## src/rtl/csel_pkg.sv

```systemverilog
// Shared helpers for the pipelined carry-select adder: stage count and
// the geometry check that WIDTH splits evenly into BLOCK*BPS-bit stages.
package csel_pkg;

  function automatic int nstages(int width, int block, int bps);
    return width / (block * bps);
  endfunction

  function automatic bit widths_ok(int width, int block, int bps);
    return (block > 0) && (bps > 0) && (width >= block * bps) &&
           ((width % (block * bps)) == 0);
  endfunction

endpackage

```

## src/rtl/csel_adder_pipe_if.sv

```systemverilog
// Operand/result bus of the carry-select adder pipeline.
// Handshake: a word moves on a rising clk edge exactly when valid & ready are
// both high; a producer holds valid and its data stable until that edge.
interface csel_adder_pipe_if #(
  parameter int WIDTH = 64
);
  logic             in_valid;
  logic             in_ready;
  logic [WIDTH-1:0] a;
  logic [WIDTH-1:0] b;
  logic             cin;
  logic             sub;
  logic             out_valid;
  logic             out_ready;
  logic [WIDTH-1:0] sum;
  logic             cout;
  logic             ovf;

  modport master (
    output in_valid, a, b, cin, sub, out_ready,
    input  in_ready, out_valid, sum, cout, ovf
  );

  modport slave (
    input  in_valid, a, b, cin, sub, out_ready,
    output in_ready, out_valid, sum, cout, ovf
  );
endinterface

```

## src/rtl/csel_block.sv

```systemverilog
// One carry-select block: both carry hypotheses are summed in parallel and
// the real incoming carry picks the sum and the carry-out.
module csel_block #(
  parameter int BLOCK = 8
) (
  input  logic [BLOCK-1:0] a,
  input  logic [BLOCK-1:0] b,
  input  logic             ci,
  output logic [BLOCK-1:0] s,
  output logic             co,
  output logic             p
);
  logic [BLOCK:0] r0;
  logic [BLOCK:0] r1;

  assign r0 = {1'b0, a} + {1'b0, b};
  assign r1 = {1'b0, a} + {1'b0, b} + {{BLOCK{1'b0}}, 1'b1};

  assign s  = ci ? r1[BLOCK-1:0] : r0[BLOCK-1:0];
  assign co = ci ? r1[BLOCK] : r0[BLOCK];
  assign p  = &(a ^ b);
endmodule

```

## src/rtl/csel_adder_pipe.sv

```systemverilog
// Pipelined carry-select adder/subtractor: each stage resolves BLOCK*BPS bits
// and passes carry, finished low sum bits and the unprocessed operand bits on.
module csel_adder_pipe
  import csel_pkg::*;
#(
  parameter int WIDTH = 64,
  parameter int BLOCK = 8,
  parameter int BPS   = 2
) (
  input  logic                              clk,
  input  logic                              rst_n,
  csel_adder_pipe_if.slave                  bus,
  output logic [WIDTH/(BLOCK*BPS)-1:0]      dbg_stage_valid,
  output logic [WIDTH/BLOCK-1:0]            dbg_prop
);
  localparam int SW  = BLOCK * BPS;
  localparam int NST = nstages(WIDTH, BLOCK, BPS);

  if (!widths_ok(WIDTH, BLOCK, BPS)) begin : g_param_err
    $error("csel_adder_pipe: WIDTH must be a positive multiple of BLOCK*BPS");
  end

  logic [NST-1:0]   v;
  logic [NST:0]     rdy;
  logic [WIDTH-1:0] b_eff;
  logic             c_first;

  // Subtraction is a + ~b + 1; cin only matters when adding.
  assign b_eff   = bus.sub ? ~bus.b : bus.b;
  assign c_first = bus.sub | bus.cin;

  assign rdy[NST] = bus.out_ready;

  for (genvar k = 0; k < NST; k++) begin : stg
    localparam int LO = k * SW;
    localparam int HI = LO + SW;

    logic [WIDTH-LO-1:0] ra;
    logic [WIDTH-LO-1:0] rb;
    logic                cc;
    logic                vin;
    logic [HI-1:0]       s_next;
    logic [SW-1:0]       cs;
    logic [BPS:0]        bc;
    logic                v_q;
    logic                c_q;
    logic [HI-1:0]       s_q;

    if (k == 0) begin : g_src
      assign ra     = bus.a;
      assign rb     = b_eff;
      assign cc     = c_first;
      assign vin    = bus.in_valid;
      assign s_next = cs;
    end else begin : g_src
      assign ra     = {stg[k-1].g_rem.a_q};
      assign rb     = {stg[k-1].g_rem.b_q};
      assign cc     = stg[k-1].c_q;
      assign vin    = v[k-1];
      assign s_next = {cs, stg[k-1].s_q};
    end

    assign bc[0] = cc;
    for (genvar j = 0; j < BPS; j++) begin : blk
      csel_block #(.BLOCK(BLOCK)) u_blk (
        .a  (ra[j*BLOCK +: BLOCK]),
        .b  (rb[j*BLOCK +: BLOCK]),
        .ci (bc[j]),
        .s  (cs[j*BLOCK +: BLOCK]),
        .co (bc[j+1]),
        .p  (dbg_prop[k*BPS + j])
      );
    end

    // A stage may load whenever it is empty or its contents leave this edge.
    assign rdy[k] = !v_q | rdy[k+1];
    assign v[k]   = v_q;

    always_ff @(posedge clk or negedge rst_n) begin
      if (!rst_n) begin
        v_q <= 1'b0;
        c_q <= 1'b0;
        s_q <= '0;
      end else if (rdy[k]) begin
        v_q <= vin;
        if (vin) begin
          c_q <= bc[BPS];
          s_q <= s_next;
        end
      end
    end

    if (k < NST - 1) begin : g_rem
      logic [WIDTH-HI-1:0] a_q;
      logic [WIDTH-HI-1:0] b_q;
      always_ff @(posedge clk or negedge rst_n) begin
        if (!rst_n) begin
          a_q <= '0;
          b_q <= '0;
        end else if (rdy[k] && vin) begin
          a_q <= ra[WIDTH-LO-1:SW];
          b_q <= rb[WIDTH-LO-1:SW];
        end
      end
    end else begin : g_fin
      // Carry into the MSB is recovered from the MSB sum bit and its operands.
      logic ovf_q;
      always_ff @(posedge clk or negedge rst_n) begin
        if (!rst_n) begin
          ovf_q <= 1'b0;
        end else if (rdy[k] && vin) begin
          ovf_q <= cs[SW-1] ^ ra[SW-1] ^ rb[SW-1] ^ bc[BPS];
        end
      end
    end
  end

  assign bus.in_ready  = rdy[0];
  assign bus.out_valid = v[NST-1];
  assign bus.sum       = stg[NST-1].s_q;
  assign bus.cout      = stg[NST-1].c_q;
  assign bus.ovf       = stg[NST-1].g_fin.ovf_q;
  assign dbg_stage_valid = v;
endmodule

```

## src/flat_wrapper.sv

```systemverilog
// flat-port wrapper written by rule: the top's interface ports become plain ports
module csel_adder_pipe_flat import csel_pkg::*;
#(
  parameter int WIDTH = 64,
  parameter int BLOCK = 8,
  parameter int BPS   = 2
)
  (clk, rst_n, dbg_stage_valid, dbg_prop, bus_in_valid, bus_a, bus_b, bus_cin, bus_sub, bus_out_ready, bus_in_ready, bus_out_valid, bus_sum, bus_cout, bus_ovf);
  csel_adder_pipe_if #(.WIDTH(WIDTH)) bus_i ();
  input  logic clk;
  input  logic rst_n;
  output logic [WIDTH/(BLOCK*BPS)-1:0] dbg_stage_valid;
  output logic [WIDTH/BLOCK-1:0] dbg_prop;
  input wire logic [$bits(bus_i.in_valid)-1:0] bus_in_valid;
  input wire logic [$bits(bus_i.a)-1:0] bus_a;
  input wire logic [$bits(bus_i.b)-1:0] bus_b;
  input wire logic [$bits(bus_i.cin)-1:0] bus_cin;
  input wire logic [$bits(bus_i.sub)-1:0] bus_sub;
  input wire logic [$bits(bus_i.out_ready)-1:0] bus_out_ready;
  output wire logic [$bits(bus_i.in_ready)-1:0] bus_in_ready;
  output wire logic [$bits(bus_i.out_valid)-1:0] bus_out_valid;
  output wire logic [$bits(bus_i.sum)-1:0] bus_sum;
  output wire logic [$bits(bus_i.cout)-1:0] bus_cout;
  output wire logic [$bits(bus_i.ovf)-1:0] bus_ovf;
  assign bus_i.in_valid = bus_in_valid;
  assign bus_i.a = bus_a;
  assign bus_i.b = bus_b;
  assign bus_i.cin = bus_cin;
  assign bus_i.sub = bus_sub;
  assign bus_i.out_ready = bus_out_ready;
  assign bus_in_ready = bus_i.in_ready;
  assign bus_out_valid = bus_i.out_valid;
  assign bus_sum = bus_i.sum;
  assign bus_cout = bus_i.cout;
  assign bus_ovf = bus_i.ovf;
  csel_adder_pipe #(.WIDTH(WIDTH), .BLOCK(BLOCK), .BPS(BPS)) u_core (.clk(clk), .rst_n(rst_n), .bus(bus_i), .dbg_stage_valid(dbg_stage_valid), .dbg_prop(dbg_prop));
endmodule
```

## config.mk

```make
export PLATFORM = ihp-sg13g2
export DESIGN_NAME = csel_adder_pipe_flat
export DESIGN_NICKNAME = d
export VERILOG_FILES = /design/src/rtl/csel_pkg.sv /design/src/rtl/csel_adder_pipe_if.sv /design/src/rtl/csel_block.sv /design/src/rtl/csel_adder_pipe.sv /design/src/flat_wrapper.sv
export SDC_FILE = /design/constraint.sdc
export NUM_CORES = 1
export LEC_CHECK = 0
export BUFFER_PORTS_ARGS = -buffer_cell sg13g2_buf_2
export CORE_ASPECT_RATIO = 1.2
export CORE_UTILIZATION = 64
export DETAILED_ROUTE_END_ITERATION = 8
export PLACE_DENSITY = 0.88
export SLEW_MARGIN = 20
export SYNTH_ARGS = -nofsm -noshare
export SYNTH_HDL_FRONTEND = slang
export SYNTH_SLANG_ARGS = --single-unit
```

## constraint.sdc

```tcl
create_clock -name clk -period 5.2 [get_ports clk]
set_clock_uncertainty 0.15 [all_clocks]
set_input_delay 0.52 -clock clk [delete_from_list [all_inputs] [get_ports clk]]
set_output_delay 0.52 -clock clk [all_outputs]
set_load 0.02 [all_outputs]
```

[Word-level counts from Yosys, hierarchy flattened]
Index checks and enable logic that the tools add are counted.
Word-level totals
  flip-flop bits (word level): 361
  latch bits: 0
  bits in writable memories: 0
  bits in read-only memories: 0
  input port bits: 134
  output and inout port bits: 80
  logic and storage cells: 89
  memories kept: 0
Operators by class
  add/subtract/negate cells: 16
  multiply operators: 0
  divide/modulo/power cells: 0
  order comparisons: 0
  equal/unequal tests: 0
  shift-type cells: 0
  muxes and demuxes: 17
  bitwise operators: 17
  reduce and logical (&&, ||, !) cells: 20
Operators with widths (number)
  8-bit by 8-bit adder with 9-bit output: 8
  9-bit by 1-bit adder with 9-bit output (second input constant): 8
  64-bit two-way mux: 1
  8-bit two-way mux: 8
  64-bit NOT: 1
  8-bit AND reduction: 8
  8-bit XOR: 8
  1-bit two-way mux: 8
  2-bit AND reduction: 4
  1-bit bitwise OR: 5
  1-bit logical AND: 4
  1-bit logical NOT: 4
  1-bit XOR: 3

[Logic depth before layout (Yosys ltp)]
Gate-level depths: netlist (run 1).
  depth after elaboration: 7
  mapped depth: 16
  mapped depth without buffers: 11

[Modules after synthesis]
From an unflattened synthesis (run 1), not the netlist that was laid out.
Unflattened totals
  cell total of the unflattened synthesis: 1452
  area, all modules: 32531.6 µm²
By module, submodules not included
  csel_adder_pipe: times used 1, cells each 852, area an instance 26145.5 µm², seq. area each 17685.0 µm²
  csel_block: times used 8, cells each 75, area an instance 798.3 µm², seq. area each 0.0 µm²

[Worst setup path before layout (run 1)]
No wires, ideal clock.
  path kind: input-to-output
  from: input port bus_a[2]
  to: output port dbg_prop[0]
  data arrival time: 1792 ps
  setup slack: 2738 ps
  stages: 12
  path buffers: 4
  cell sequence: buf_8 -> buf_8 -> nor2b_1 -> o21ai_1 -> a22oi_1 -> buf_1 -> a221oi_1 -> a22oi_1 -> nor3_2 -> xnor2_1 -> and3_1 -> buf_1
Between the ends
  cells in the longest elaborated chain, start to end: 2
Ends and longest elaborated chain
  start: declaration: line flat_wrapper.sv:15  | input wire logic [$bits(bus_i.a)-1:0] bus_a;
  8-bit XOR: line csel_block.sv:21  | assign p = &(a ^ b);
  8-bit AND reduction: line csel_block.sv:21
  end: declaration: line flat_wrapper.sv:13  | output logic [WIDTH/BLOCK-1:0] dbg_prop;
Every way passes these cells.

[Final worst setup path (run 1)]
  from: register u_core.stg[2].g_rem.b_q[8]
  to: output port dbg_prop[7]
Between the ends
  cells in the longest elaborated chain, start to end: 2
Ends and longest elaborated chain
  start: declaration: line csel_adder_pipe.sv:95  | logic [WIDTH-HI-1:0] b_q;
  start signal: assignment: line csel_adder_pipe.sv:102  | b_q <= rb[WIDTH-LO-1:SW];
  8-bit XOR: line csel_block.sv:21
  8-bit AND reduction: line csel_block.sv:21
Every way passes these cells.

==> results of run 1 <==
-- cell families (layout without fill, tap and decap cells) --
kind of cell              Yosys count  after routing  share of synthesized area (%)
muxes                             252            252                          13.24
AOI/OAI and AO/OA                 311            311                          9.010
xor gates and xnor gates          218            218                          9.166
buffers and inverters             257            466                          6.144
DFF                               361            361                          51.23
and+or+nand+nor                   460            460                          11.21
-- worst paths after layout --
check                                                        from                                       to  slack [ns]
setup / recovery           u_core.stg[2].g_rem.b_q[8]$_DFFE_PN0P_                              dbg_prop[7]        2.23
hold / removal                     u_core.bus.sum[52]$_DFFE_PN0P_           u_core.bus.sum[52]$_DFFE_PN0P_        0.13
setup reg to reg           u_core.stg[2].g_rem.a_q[2]$_DFFE_PN0P_           u_core.bus.sum[58]$_DFFE_PN0P_        2.60
hold reg to reg                    u_core.bus.sum[52]$_DFFE_PN0P_           u_core.bus.sum[52]$_DFFE_PN0P_        0.13
max in group asynchronous                                   rst_n         u_core.stg[1].s_q[1]$_DFFE_PN0P_        3.15
min in group asynchronous                                   rst_n  u_core.stg[0].g_rem.a_q[28]$_DFFE_PN0P_        0.32
-- sequential cells by signal, indices dropped and copies added (netlist names) --
register	count
u_core.bus.sum	64
u_core.stg.g_rem.a_q	96
u_core.stg.v_q	3
u_core.stg.c_q	3
u_core.bus.ovf	1
u_core.stg.g_rem.b_q	96
u_core.stg.s_q	96
u_core.bus.out_valid	1
u_core.bus.cout	1
-- placed cells by master, fill, tap and decap left out, types with 49 or more instances in the layout --
| cell type | synthesis | layout |
|---|---|---|
| a21oi_1 | 62 | 62 |
| nand2_1 | 176 | 176 |
| nor2_1 | 91 | 91 |
| mux2_1 | 252 | 252 |
| o21ai_1 | 166 | 166 |
| buf_16 | 1 | 49 |
| dfrbpq_1 | 361 | 361 |
| buf_1 | 158 | 149 |
| xor2_1 | 58 | 58 |
| buf_2 | 29 | 214 |
| xnor2_1 | 160 | 160 |
-- metrics by stage --
step	cells	instance area (um^2)	hold WS [ns]	worst slack, ns
CTS	2068	38110	0.1321	2.199
detailed placement	2009	35670	0.1249	2.053
finish	2068	38110	0.1284	2.231
global route	2068	38110	0.1451	2.010
global placement	2009	35670	0.1200	2.224
floorplan	1859	34520	0.1120	2.739
-- cell type report --
cell class,instances,area [um^2]
Clock buffer,58,2435
Clock inverter,1,5.443
Multi-Input combinational cell,1241,14720
Timing Repair Buffer,363,3023
Sequential cell,361,17690
Inverter,44,239.5
Fill cell,2169,14700
-- tightest hold or removal path: stages, from the launching register on --
cell	delay, ns
dfrbpq_1	0.17
nand2_1	0.04
o21ai_1	0.04
-- power by group through the flow --
stage	Sequential (mW)	Clock [mW]	Combinational (mW)
after floorplan	5.39	0	1.92
after global placement	5.47	0	2.29
after detailed placement	5.52	0	2.39
after CTS	5.50	2.28	2.43
after global routing	5.58	2.38	2.65
final	5.50	2.27	2.44
-- per-layer routing --
metal / vias to the layer above / routed length (um) / part of all wire (%)
Metal5: - / 1 / 0.0017
Metal4: 2 / 2583 / 4.3
Metal3: 384 / 23800 / 39
Metal2: 6352 / 34030 / 56
Metal1: 6929 / - / -
==> run metrics, run 1 <==
Rows=66; Final Slew Violations=0; max frequency=336.8 MHz; slowest stage delay, CP=0.30 ns; share of cells above drive strength 1=13.83%; Antenna Cells=0; largest net degree at the start of global routing=9; die extent in y=289.4 um; antenna-violating nets left=0; GRT Total Usage=10.86%; most common cell in the netlist=dfrbpq_1; Most common cell on crit path=a221oi_1; DRC=0; Synth cell types=36; Crit-path slowest cell=a221oi_1; Worst-Skew Late Latency=0.32 ns; Synth area leaders=dfrbpq_1 51%, mux2_1 13%, xnor2_1 6.7%, o21ai_1 4.4%, nand2_1 3.7%; hold_buf cts=0; max-fanout violation count=0; # clock sinks=361; Metal4 usage=0.6998%; CP bufs+invs=1; Yosys reg bits=361; GRT Residual Overflow=0; Syn-to-layout area delta=10.37%; Gate Count Post-Synth=1859; Clock Power Share=22.3%; Internal Pwr Total=7.697 mW; Post-CTS Setup Bufs=0; Max rail drop VDD=5.190 mV; first-pass GRT wire length=94.06 mm; startpoint types=register; number of antenna violations at the first check in global routing=0; post-layout min period=2.969 ns; Post-synth top flop=dfrbpq_1; Max clock buf depth=3; Leakage=1221 nW; Hold Vio Cnt, Final=0; yosys warns=1; Flop pwr share=53.8%; Via density=6.609; CTS resizes=0; critical path depth=9; Pwr Density=267.8 mW/mm^2; CTS tree=done; vias in the first global route=13730; Post-Route WL=60.42 mm; Reg clk slew, reported paths=0.03 ns; run status=finished clean; RSZ-0062 raised after global routing=false; Root Buffer=buf_8; R2R depth=11; nets=2200; number of max-cap violations=0; # setup viols final=0; Sw Share=24.57%; Post-synth top cells=361 x dfrbpq_1, 252 x mux2_1, 176 x nand2_1; critical path required time=4.53 ns; top cell type's share of synthesized area=51.23%; DP Wirelength=46.44 mm; IO Port Bufs=213; Metal2 usage=29.22%; gpl congestion=0.5183; slew margin rel.=77.53%; sequential area share after synthesis=51.23%; CP Data Arrival Time=2.30 ns; routed vias=13670; Comb power frac=23.9%; grt peak-use layer=Metal2; Final Util=72.16%; Synth Cell Area=0.03452 mm^2; drt initial violations=875; Metal3 Use GR=15.09%; syn nets=1993; Worst Path Max Fanout=6; critical path type=reg2out; Slew @ Worst Pin=0.5635 ns; CP endpoint kind=output port; switching pwr=2.507 mW; Die ar.=0.07149 mm^2; CTS buffer count=55; Die X=247.0 um; post-synth top area cell=dfrbpq_1; sequence of cells on the critical path=a21o_1, a221oi_1, o21ai_1, a221oi_1, a21oi_1, xnor2_1, nand3b_1, nor2_1, buf_2; Ports=214; drt first pass iters=5; Power, Total=10.21 mW; Hold Crit Class=reg2reg; setup TNS=0 ns; drt wl/cell=29.21 um; syn avg cell area=18.57 um^2; H-tree levels=3; tap cell count=0; WHS Path Cells=2; dominant delay contributor by cell family on the critical path=compound AO/OA/AOI/OAI gates; crit share post-route=57.10%; core area=0.05281 mm^2; Initial Utilization=65.37%
Note: power is estimated with default switching activity, not from simulation.
==> run 2, diff against run 1 <==
- CORE_UTILIZATION: 64 -> 59
- PLACE_DENSITY: 0.88 -> 0.82
- clock period: 5.2 -> 3.1 ns (I/O delays scaled with it)
==> run 2 against run 1 <==
Against the previous run: hold slack got worse by 0.10 ns; sequential cell count did not move; worst setup slack got worse by 1.9 ns; first-iteration DRC count fell by 7.2%; critical endpoint unchanged; largest cell class unchanged; highest routed layer is now Metal4.
==> run metrics, run 2 (synthesized netlist as in run 1, its figures left out) <==
run status=finished clean (unchanged); wire length on Metal4=2.012 mm (was 2.583 mm); Power, Total=17.10 mW (was 10.21 mW); Ports=214 (unchanged); Max rail drop VDD=7.101 mV (was 5.190 mV); IO Port Bufs=213 (unchanged); largest net degree at the start of global routing=9 (unchanged); Root Buffer=buf_8 (unchanged); share of cells above drive strength 1=13.74% (was 13.83%); max-fanout violation count=0 (unchanged); drt first pass iters=4 (was 5); Regs by FF count=u_core.stg.g_rem.a_q (96), u_core.stg.g_rem.b_q (96), u_core.stg.s_q (96) (unchanged); DP Wirelength=47.00 mm (was 46.44 mm); Antenna Cells=0 (unchanged); first-pass GRT wire length=92.87 mm (was 94.06 mm); reg2reg start=u_core.stg[2].g_rem.a_q[0]$_DFFE_PN0P_ (was u_core.stg[2].g_rem.a_q[2]$_DFFE_PN0P_); critical path required time=2.64 ns (was 4.53 ns); commonest cells after routing, fill and taps aside=361 x dfrbpq_1, 252 x mux2_1, 217 x buf_2 (was 361 x dfrbpq_1, 252 x mux2_1, 214 x buf_2); Hold Crit Class=in2reg (was reg2reg); H-tree levels=3 (unchanged); antenna-violating nets left=0 (unchanged); routed vias=13500 (was 13670); Final Slew Violations=0 (unchanged); Post-Route WL=60.14 mm (was 60.42 mm); WL Metal2=34.34 mm (was 34.03 mm); setup TNS=0 ns (unchanged); Leakage=1485 nW (was 1221 nW); GRT Total Usage=10.10% (was 10.86%); Die ar.=0.07674 mm^2 (was 0.07149 mm^2); # setup viols final=0 (unchanged); Max clock buf depth=3 (unchanged); WL Metal3=23.79 mm (was 23.80 mm); Pwr Density=441.3 mW/mm^2 (was 267.8 mW/mm^2); Hold Vio Cnt, Final=0 (unchanged); RSZ-0062 raised after global routing=false (unchanged); flop2flop setup slack=0.53 ns (was 2.60 ns); CTS buffer count=55 (unchanged); slew margin rel.=79.41% (was 77.53%); Initial Utilization=60.08% (was 65.37%); DP Area=0.03575 mm^2 (was 0.03567 mm^2); nets=2243 (was 2200); # clock sinks=361 (unchanged); CTS tree=done (unchanged); Slew @ Worst Pin=0.5162 ns (was 0.5635 ns); Post-CTS Setup Bufs=0 (unchanged); crit path to=dbg_prop[7] (unchanged); Worst R2R End=u_core.bus.sum[58]$_DFFE_PN0P_ (unchanged); fillcell total=2512 (was 2169); vias in the first global route=13640 (was 13730); tap cell count=0 (unchanged); CP endpoint kind=output port (unchanged); fin area=0.03875 mm^2 (was 0.03811 mm^2); crit share post-route=88.47%; die extent in y=300.0 um (was 289.4 um); number of antenna violations at the first check in global routing=0 (unchanged); Syn-to-layout area delta=12.23% (was 10.37%); Worst-Skew Late Latency=0.33 ns (was 0.32 ns); gpl congestion=0.5238 (was 0.5183); drt wl/cell=28.49 um (was 29.21 um); Critical Path Start=u_core.stg[2].g_rem.a_q[9]$_DFFE_PN0P_ (was u_core.stg[2].g_rem.b_q[8]$_DFFE_PN0P_); DRC=0 (unchanged); drt initial violations=812 (was 875); DR top layer=Metal4 (was Metal5); R2R depth=11 (unchanged); GRT Residual Overflow=0 (unchanged); Rows=69 (was 66); commonest non-fill, non-tap cell in the layout=dfrbpq_1 (unchanged); Reg clk slew, reported paths=0.03 ns (about the same); max frequency=364.6 MHz; number of max-cap violations=0 (unchanged); startpoint types=register (unchanged); core area=0.05746 mm^2 (was 0.05281 mm^2); Die X=255.8 um (was 247.0 um); post-layout min period=2.743 ns; CP Data Arrival Time=2.28 ns (was 2.30 ns); Worst Path Max Fanout=6 (unchanged); Via density=6.394 (was 6.609); critical path type=reg2out (unchanged)
-- run 2: area by class of cell --
class | count | area [um^2] | share of cell area [%]
inverters | 44 | 239.5 | 0.6181
clock inverters | 1 | 5.443 | 0.01405
clock buffers | 58 | 2435 | 6.284
repair buffers | 406 | 3665 | 9.459
multi-input cells | 1241 | 14720 | 37.98
flip-flops and latches | 361 | 17690 | 45.64
-- run 2: how the worst min path moves through the flow --
stage / start / end / slack, ns / depth (start not counted)
final: bus_a[28] / u_core.stg[0].g_rem.a_q[12]$_DFFE_PN0P_ / 0.03 / 3
after floorplan: u_core.stg[2].s_q[42]$_DFFE_PN0P_ / u_core.stg[2].s_q[42]$_DFFE_PN0P_ / 0.11 / 2
after global placement: u_core.stg[2].s_q[39]$_DFFE_PN0P_ / u_core.stg[2].s_q[39]$_DFFE_PN0P_ / 0.12 / 2
after global routing: bus_a[50] / u_core.stg[0].g_rem.a_q[34]$_DFFE_PN0P_ / 0.0003 / 2
after CTS: bus_a[34] / u_core.stg[0].g_rem.a_q[18]$_DFFE_PN0P_ / 0.001 / 2
after detailed placement: u_core.stg[0].s_q[15]$_DFFE_PN0P_ / u_core.stg[0].s_q[15]$_DFFE_PN0P_ / 0.13 / 2
-- run 2: timing repair --
| action | in CTS | in global routing |
|---|---|---|
| hold endpoints to repair | 17 | 17 |
| gates resized for setup | 0 | 0 |
| hold buffers | 17 | 17 |
-- run 2: through the flow --
stage	cells	util [%]	setup slack, ns	hold WS [ns]
2_1_floorplan	1859	-	0.9760	0.1120
3_3_place_gp	2018	62.22	0.5759	0.1203
3_5_place_dp	2018	62.22	0.4241	0.1258
4_1_cts	2094	66.95	0.3700	0.001230
5_1_grt	2111	67.43	0.1596	0.0002577
6_report	2111	67.43	0.3573	0.02732
-- run 2: worst max-delay path, stage by stage (launching register included) --
cell      delay, ns
dfrbpq_1       0.22
a21o_1         0.13
a221oi_1       0.30
o21ai_1        0.24
a221oi_1       0.26
a21oi_1        0.15
xnor2_1        0.15
nand3b_1       0.17
nor2_1         0.19
buf_2          0.16
-- run 2: power by group --
group,switching (mW),internal [mW]
Clock,1.31,2.50
Combinational,2.05,2.03
Sequential,0.790,8.41
-- run 2: metal layers --
metal / vias up / track usage, %
Metal1: 7013 / -
Metal2: 6170 / 27.20
Metal3: 314 / 14.16
Metal4: 0 / 0.4622
Metal5: - / 0
==> run 3, diff against run 2 <==
- CORE_ASPECT_RATIO: 1.2 -> 2
- PLACE_DENSITY: 0.82 -> 0.83
==> run 3 against run 2 <==
Against the previous run: hold slack gained 0.023 ns; non-clock buffer count down 34; routed wire length is 0.46% lower; worst setup slack better by 0.063 ns; sequential cell count unchanged; count of clock-buffer cells in the layout unchanged; clock power up 6.3%; sequential power is essentially flat; utilization decreased by 1.2 points; maximum frequency rose by 2.3%; first-iteration DRC count is 12% lower; die area grew 1.2%; largest power group unchanged.
==> run metrics, run 3 (synthesized netlist as in run 1, its figures left out) <==
setup TNS=0 ns (unchanged); fin area=0.03839 mm^2 (was 0.03875 mm^2); share of cells above drive strength 1=14.06% (was 13.74%); slew margin rel.=81.93% (was 79.41%); fillcell total=2648 (was 2512); max frequency=373.2 MHz (was 364.6 MHz); max-fanout violation count=0 (unchanged); number of max-cap violations=0 (unchanged); GRT Total Usage=10.13% (was 10.10%); Max rail drop VDD=6.731 mV (was 7.101 mV); hold_buf cts=0 (was 17); first-pass GRT wire length=92.64 mm (was 92.87 mm); crit share post-route=86.45% (was 88.47%); CP endpoint kind=output port (unchanged); Worst Path Max Fanout=6 (unchanged); number of antenna violations at the first check in global routing=0 (unchanged); IO Port Bufs=213 (unchanged); CP Data Arrival Time=2.22 ns (was 2.28 ns); multi-input logic area=0.01472 mm^2 (unchanged); routed vias=13360 (was 13500); Antenna Cells=0 (unchanged); DP Wirelength=47.53 mm (was 47.00 mm); antenna-violating nets left=0 (unchanged); gpl congestion=0.5494 (was 0.5238); Die ar.=0.07770 mm^2 (was 0.07674 mm^2); H-tree levels=3 (unchanged); Max clock buf depth=3 (unchanged); reg2reg start=u_core.stg[2].g_rem.b_q[2]$_DFFE_PN0P_ (was u_core.stg[2].g_rem.a_q[0]$_DFFE_PN0P_); vias in the first global route=13270 (was 13640); critical path type=reg2out (unchanged); # clock sinks=361 (unchanged); nets=2209 (was 2243); commonest non-fill, non-tap cell in the layout=dfrbpq_1 (unchanged); Final Slew Violations=0 (unchanged); DP Area=0.03575 mm^2 (unchanged); Reg area=0.01769 mm^2 (unchanged); tap cell count=0 (unchanged); DRC=0 (unchanged); commonest cells after routing, fill and taps aside=361 x dfrbpq_1, 252 x mux2_1, 218 x buf_2 (was 361 x dfrbpq_1, 252 x mux2_1, 217 x buf_2); largest net degree at the start of global routing=9 (unchanged); Regs by FF count=u_core.stg.g_rem.a_q (96), u_core.stg.g_rem.b_q (96), u_core.stg.s_q (96) (unchanged); Hold Crit Class=in2reg (unchanged); # setup viols final=0 (unchanged); Worst-Skew Late Latency=0.28 ns (was 0.33 ns); Post-Route WL=59.87 mm (was 60.14 mm); flop2flop setup slack=0.47 ns (was 0.53 ns); core area=0.05797 mm^2 (was 0.05746 mm^2); Post-CTS Setup Bufs=0 (unchanged); Slew @ Worst Pin=0.4531 ns (was 0.5162 ns); Hold Vio Cnt, Final=0 (unchanged); Leakage=1513 nW (was 1485 nW); post-layout min period=2.680 ns (was 2.743 ns); die extent in y=377.1 um (was 300.0 um); Initial Utilization=59.56% (was 60.08%); startpoint types=register (unchanged); drt initial violations=711 (was 812); drt wl/cell=28.82 um (was 28.49 um); run status=finished clean (unchanged); Pwr Density=451.6 mW/mm^2 (was 441.3 mW/mm^2); Root Buffer=buf_16 (was buf_8); Via density=6.434 (was 6.394); drt first pass iters=5 (was 4); CTS tree=done (unchanged); min-delay src=bus_a[27] (was bus_a[28]); Final Util=66.22% (was 67.43%); Syn-to-layout area delta=11.19% (was 12.23%); GRT Residual Overflow=0 (unchanged); critical path required time=2.64 ns (about the same); Rows=90 (was 69); CTS resizes=0 (unchanged); CTS buffer count=55 (unchanged); Power, Total=17.34 mW (was 17.10 mW); Reg clk slew, reported paths=0.02 ns (was 0.03 ns); Ports=214 (unchanged); Critical Path Start=u_core.stg[2].g_rem.b_q[8]$_DFFE_PN0P_ (was u_core.stg[2].g_rem.a_q[9]$_DFFE_PN0P_); RSZ-0062 raised after global routing=false (unchanged); Die X=206.1 um (was 255.8 um)
==> run 3: worst max-delay path, cell delays in order (launching register included) <==
cell      delay (ns)
dfrbpq_1        0.23
a21o_1          0.13
a221oi_1        0.33
o21ai_1         0.27
a221oi_1        0.23
a21oi_1         0.14
xnor2_1         0.22
nand3b_1        0.19
nor2_1          0.10
buf_2           0.12
==> run 3: metal layers <==
layer	wire [um]	share of wire, %	vias up	GRT usage (%)
Metal5	13	0.022	-	0
Metal1	-	-	6959	-
Metal3	24050	40	317	14.33
Metal2	34040	57	6086	27.35
Metal4	1762	2.9	2	0.09501
==> run 3: path summary, 6_finish.rpt <==
kind,to,depth (start not counted)
min,u_core.stg[0].g_rem.a_q[11]$_DFFE_PN0P_,3
min in group asynchronous,u_core.bus.sum[43]$_DFFE_PN0P_,2
max,dbg_prop[7],9
max reg2reg,u_core.bus.sum[58]$_DFFE_PN0P_,11
max in group asynchronous,u_core.stg[1].g_rem.b_q[5]$_DFFE_PN0P_,5
min reg2reg,u_core.bus.sum[52]$_DFFE_PN0P_,2
==> run 3: cell type report <==
type / instances / share of cell area, %
Timing Repair Buffer: 372 / 8.101
Inverter: 44 / 0.6239
Clock inverter: 1 / 0.01418
Sequential cell: 361 / 46.07
Multi-Input combinational cell: 1241 / 38.34
Clock buffer: 58 / 6.853
==> run 3: report_power, final <==
part | total (mW) | internal [mW] | switching, mW
sequential | 9.20 | 8.42 | 0.783
clock | 4.05 | 2.72 | 1.33
combinational | 4.09 | 2.01 | 2.09
total | 17.3 | 13.1 | 4.19
==> run 3: stage by stage <==
step / hold WS (ns) / instances / setup slack, ns
floorplan: 0.1120 / 1859 / 0.9760
global placement: 0.1207 / 2018 / 0.4737
detailed placement: 0.1246 / 2018 / 0.3524
CTS: 0.009894 / 2077 / 0.4229
global route: 0.01391 / 2077 / 0.1894
finish: 0.04982 / 2077 / 0.4202
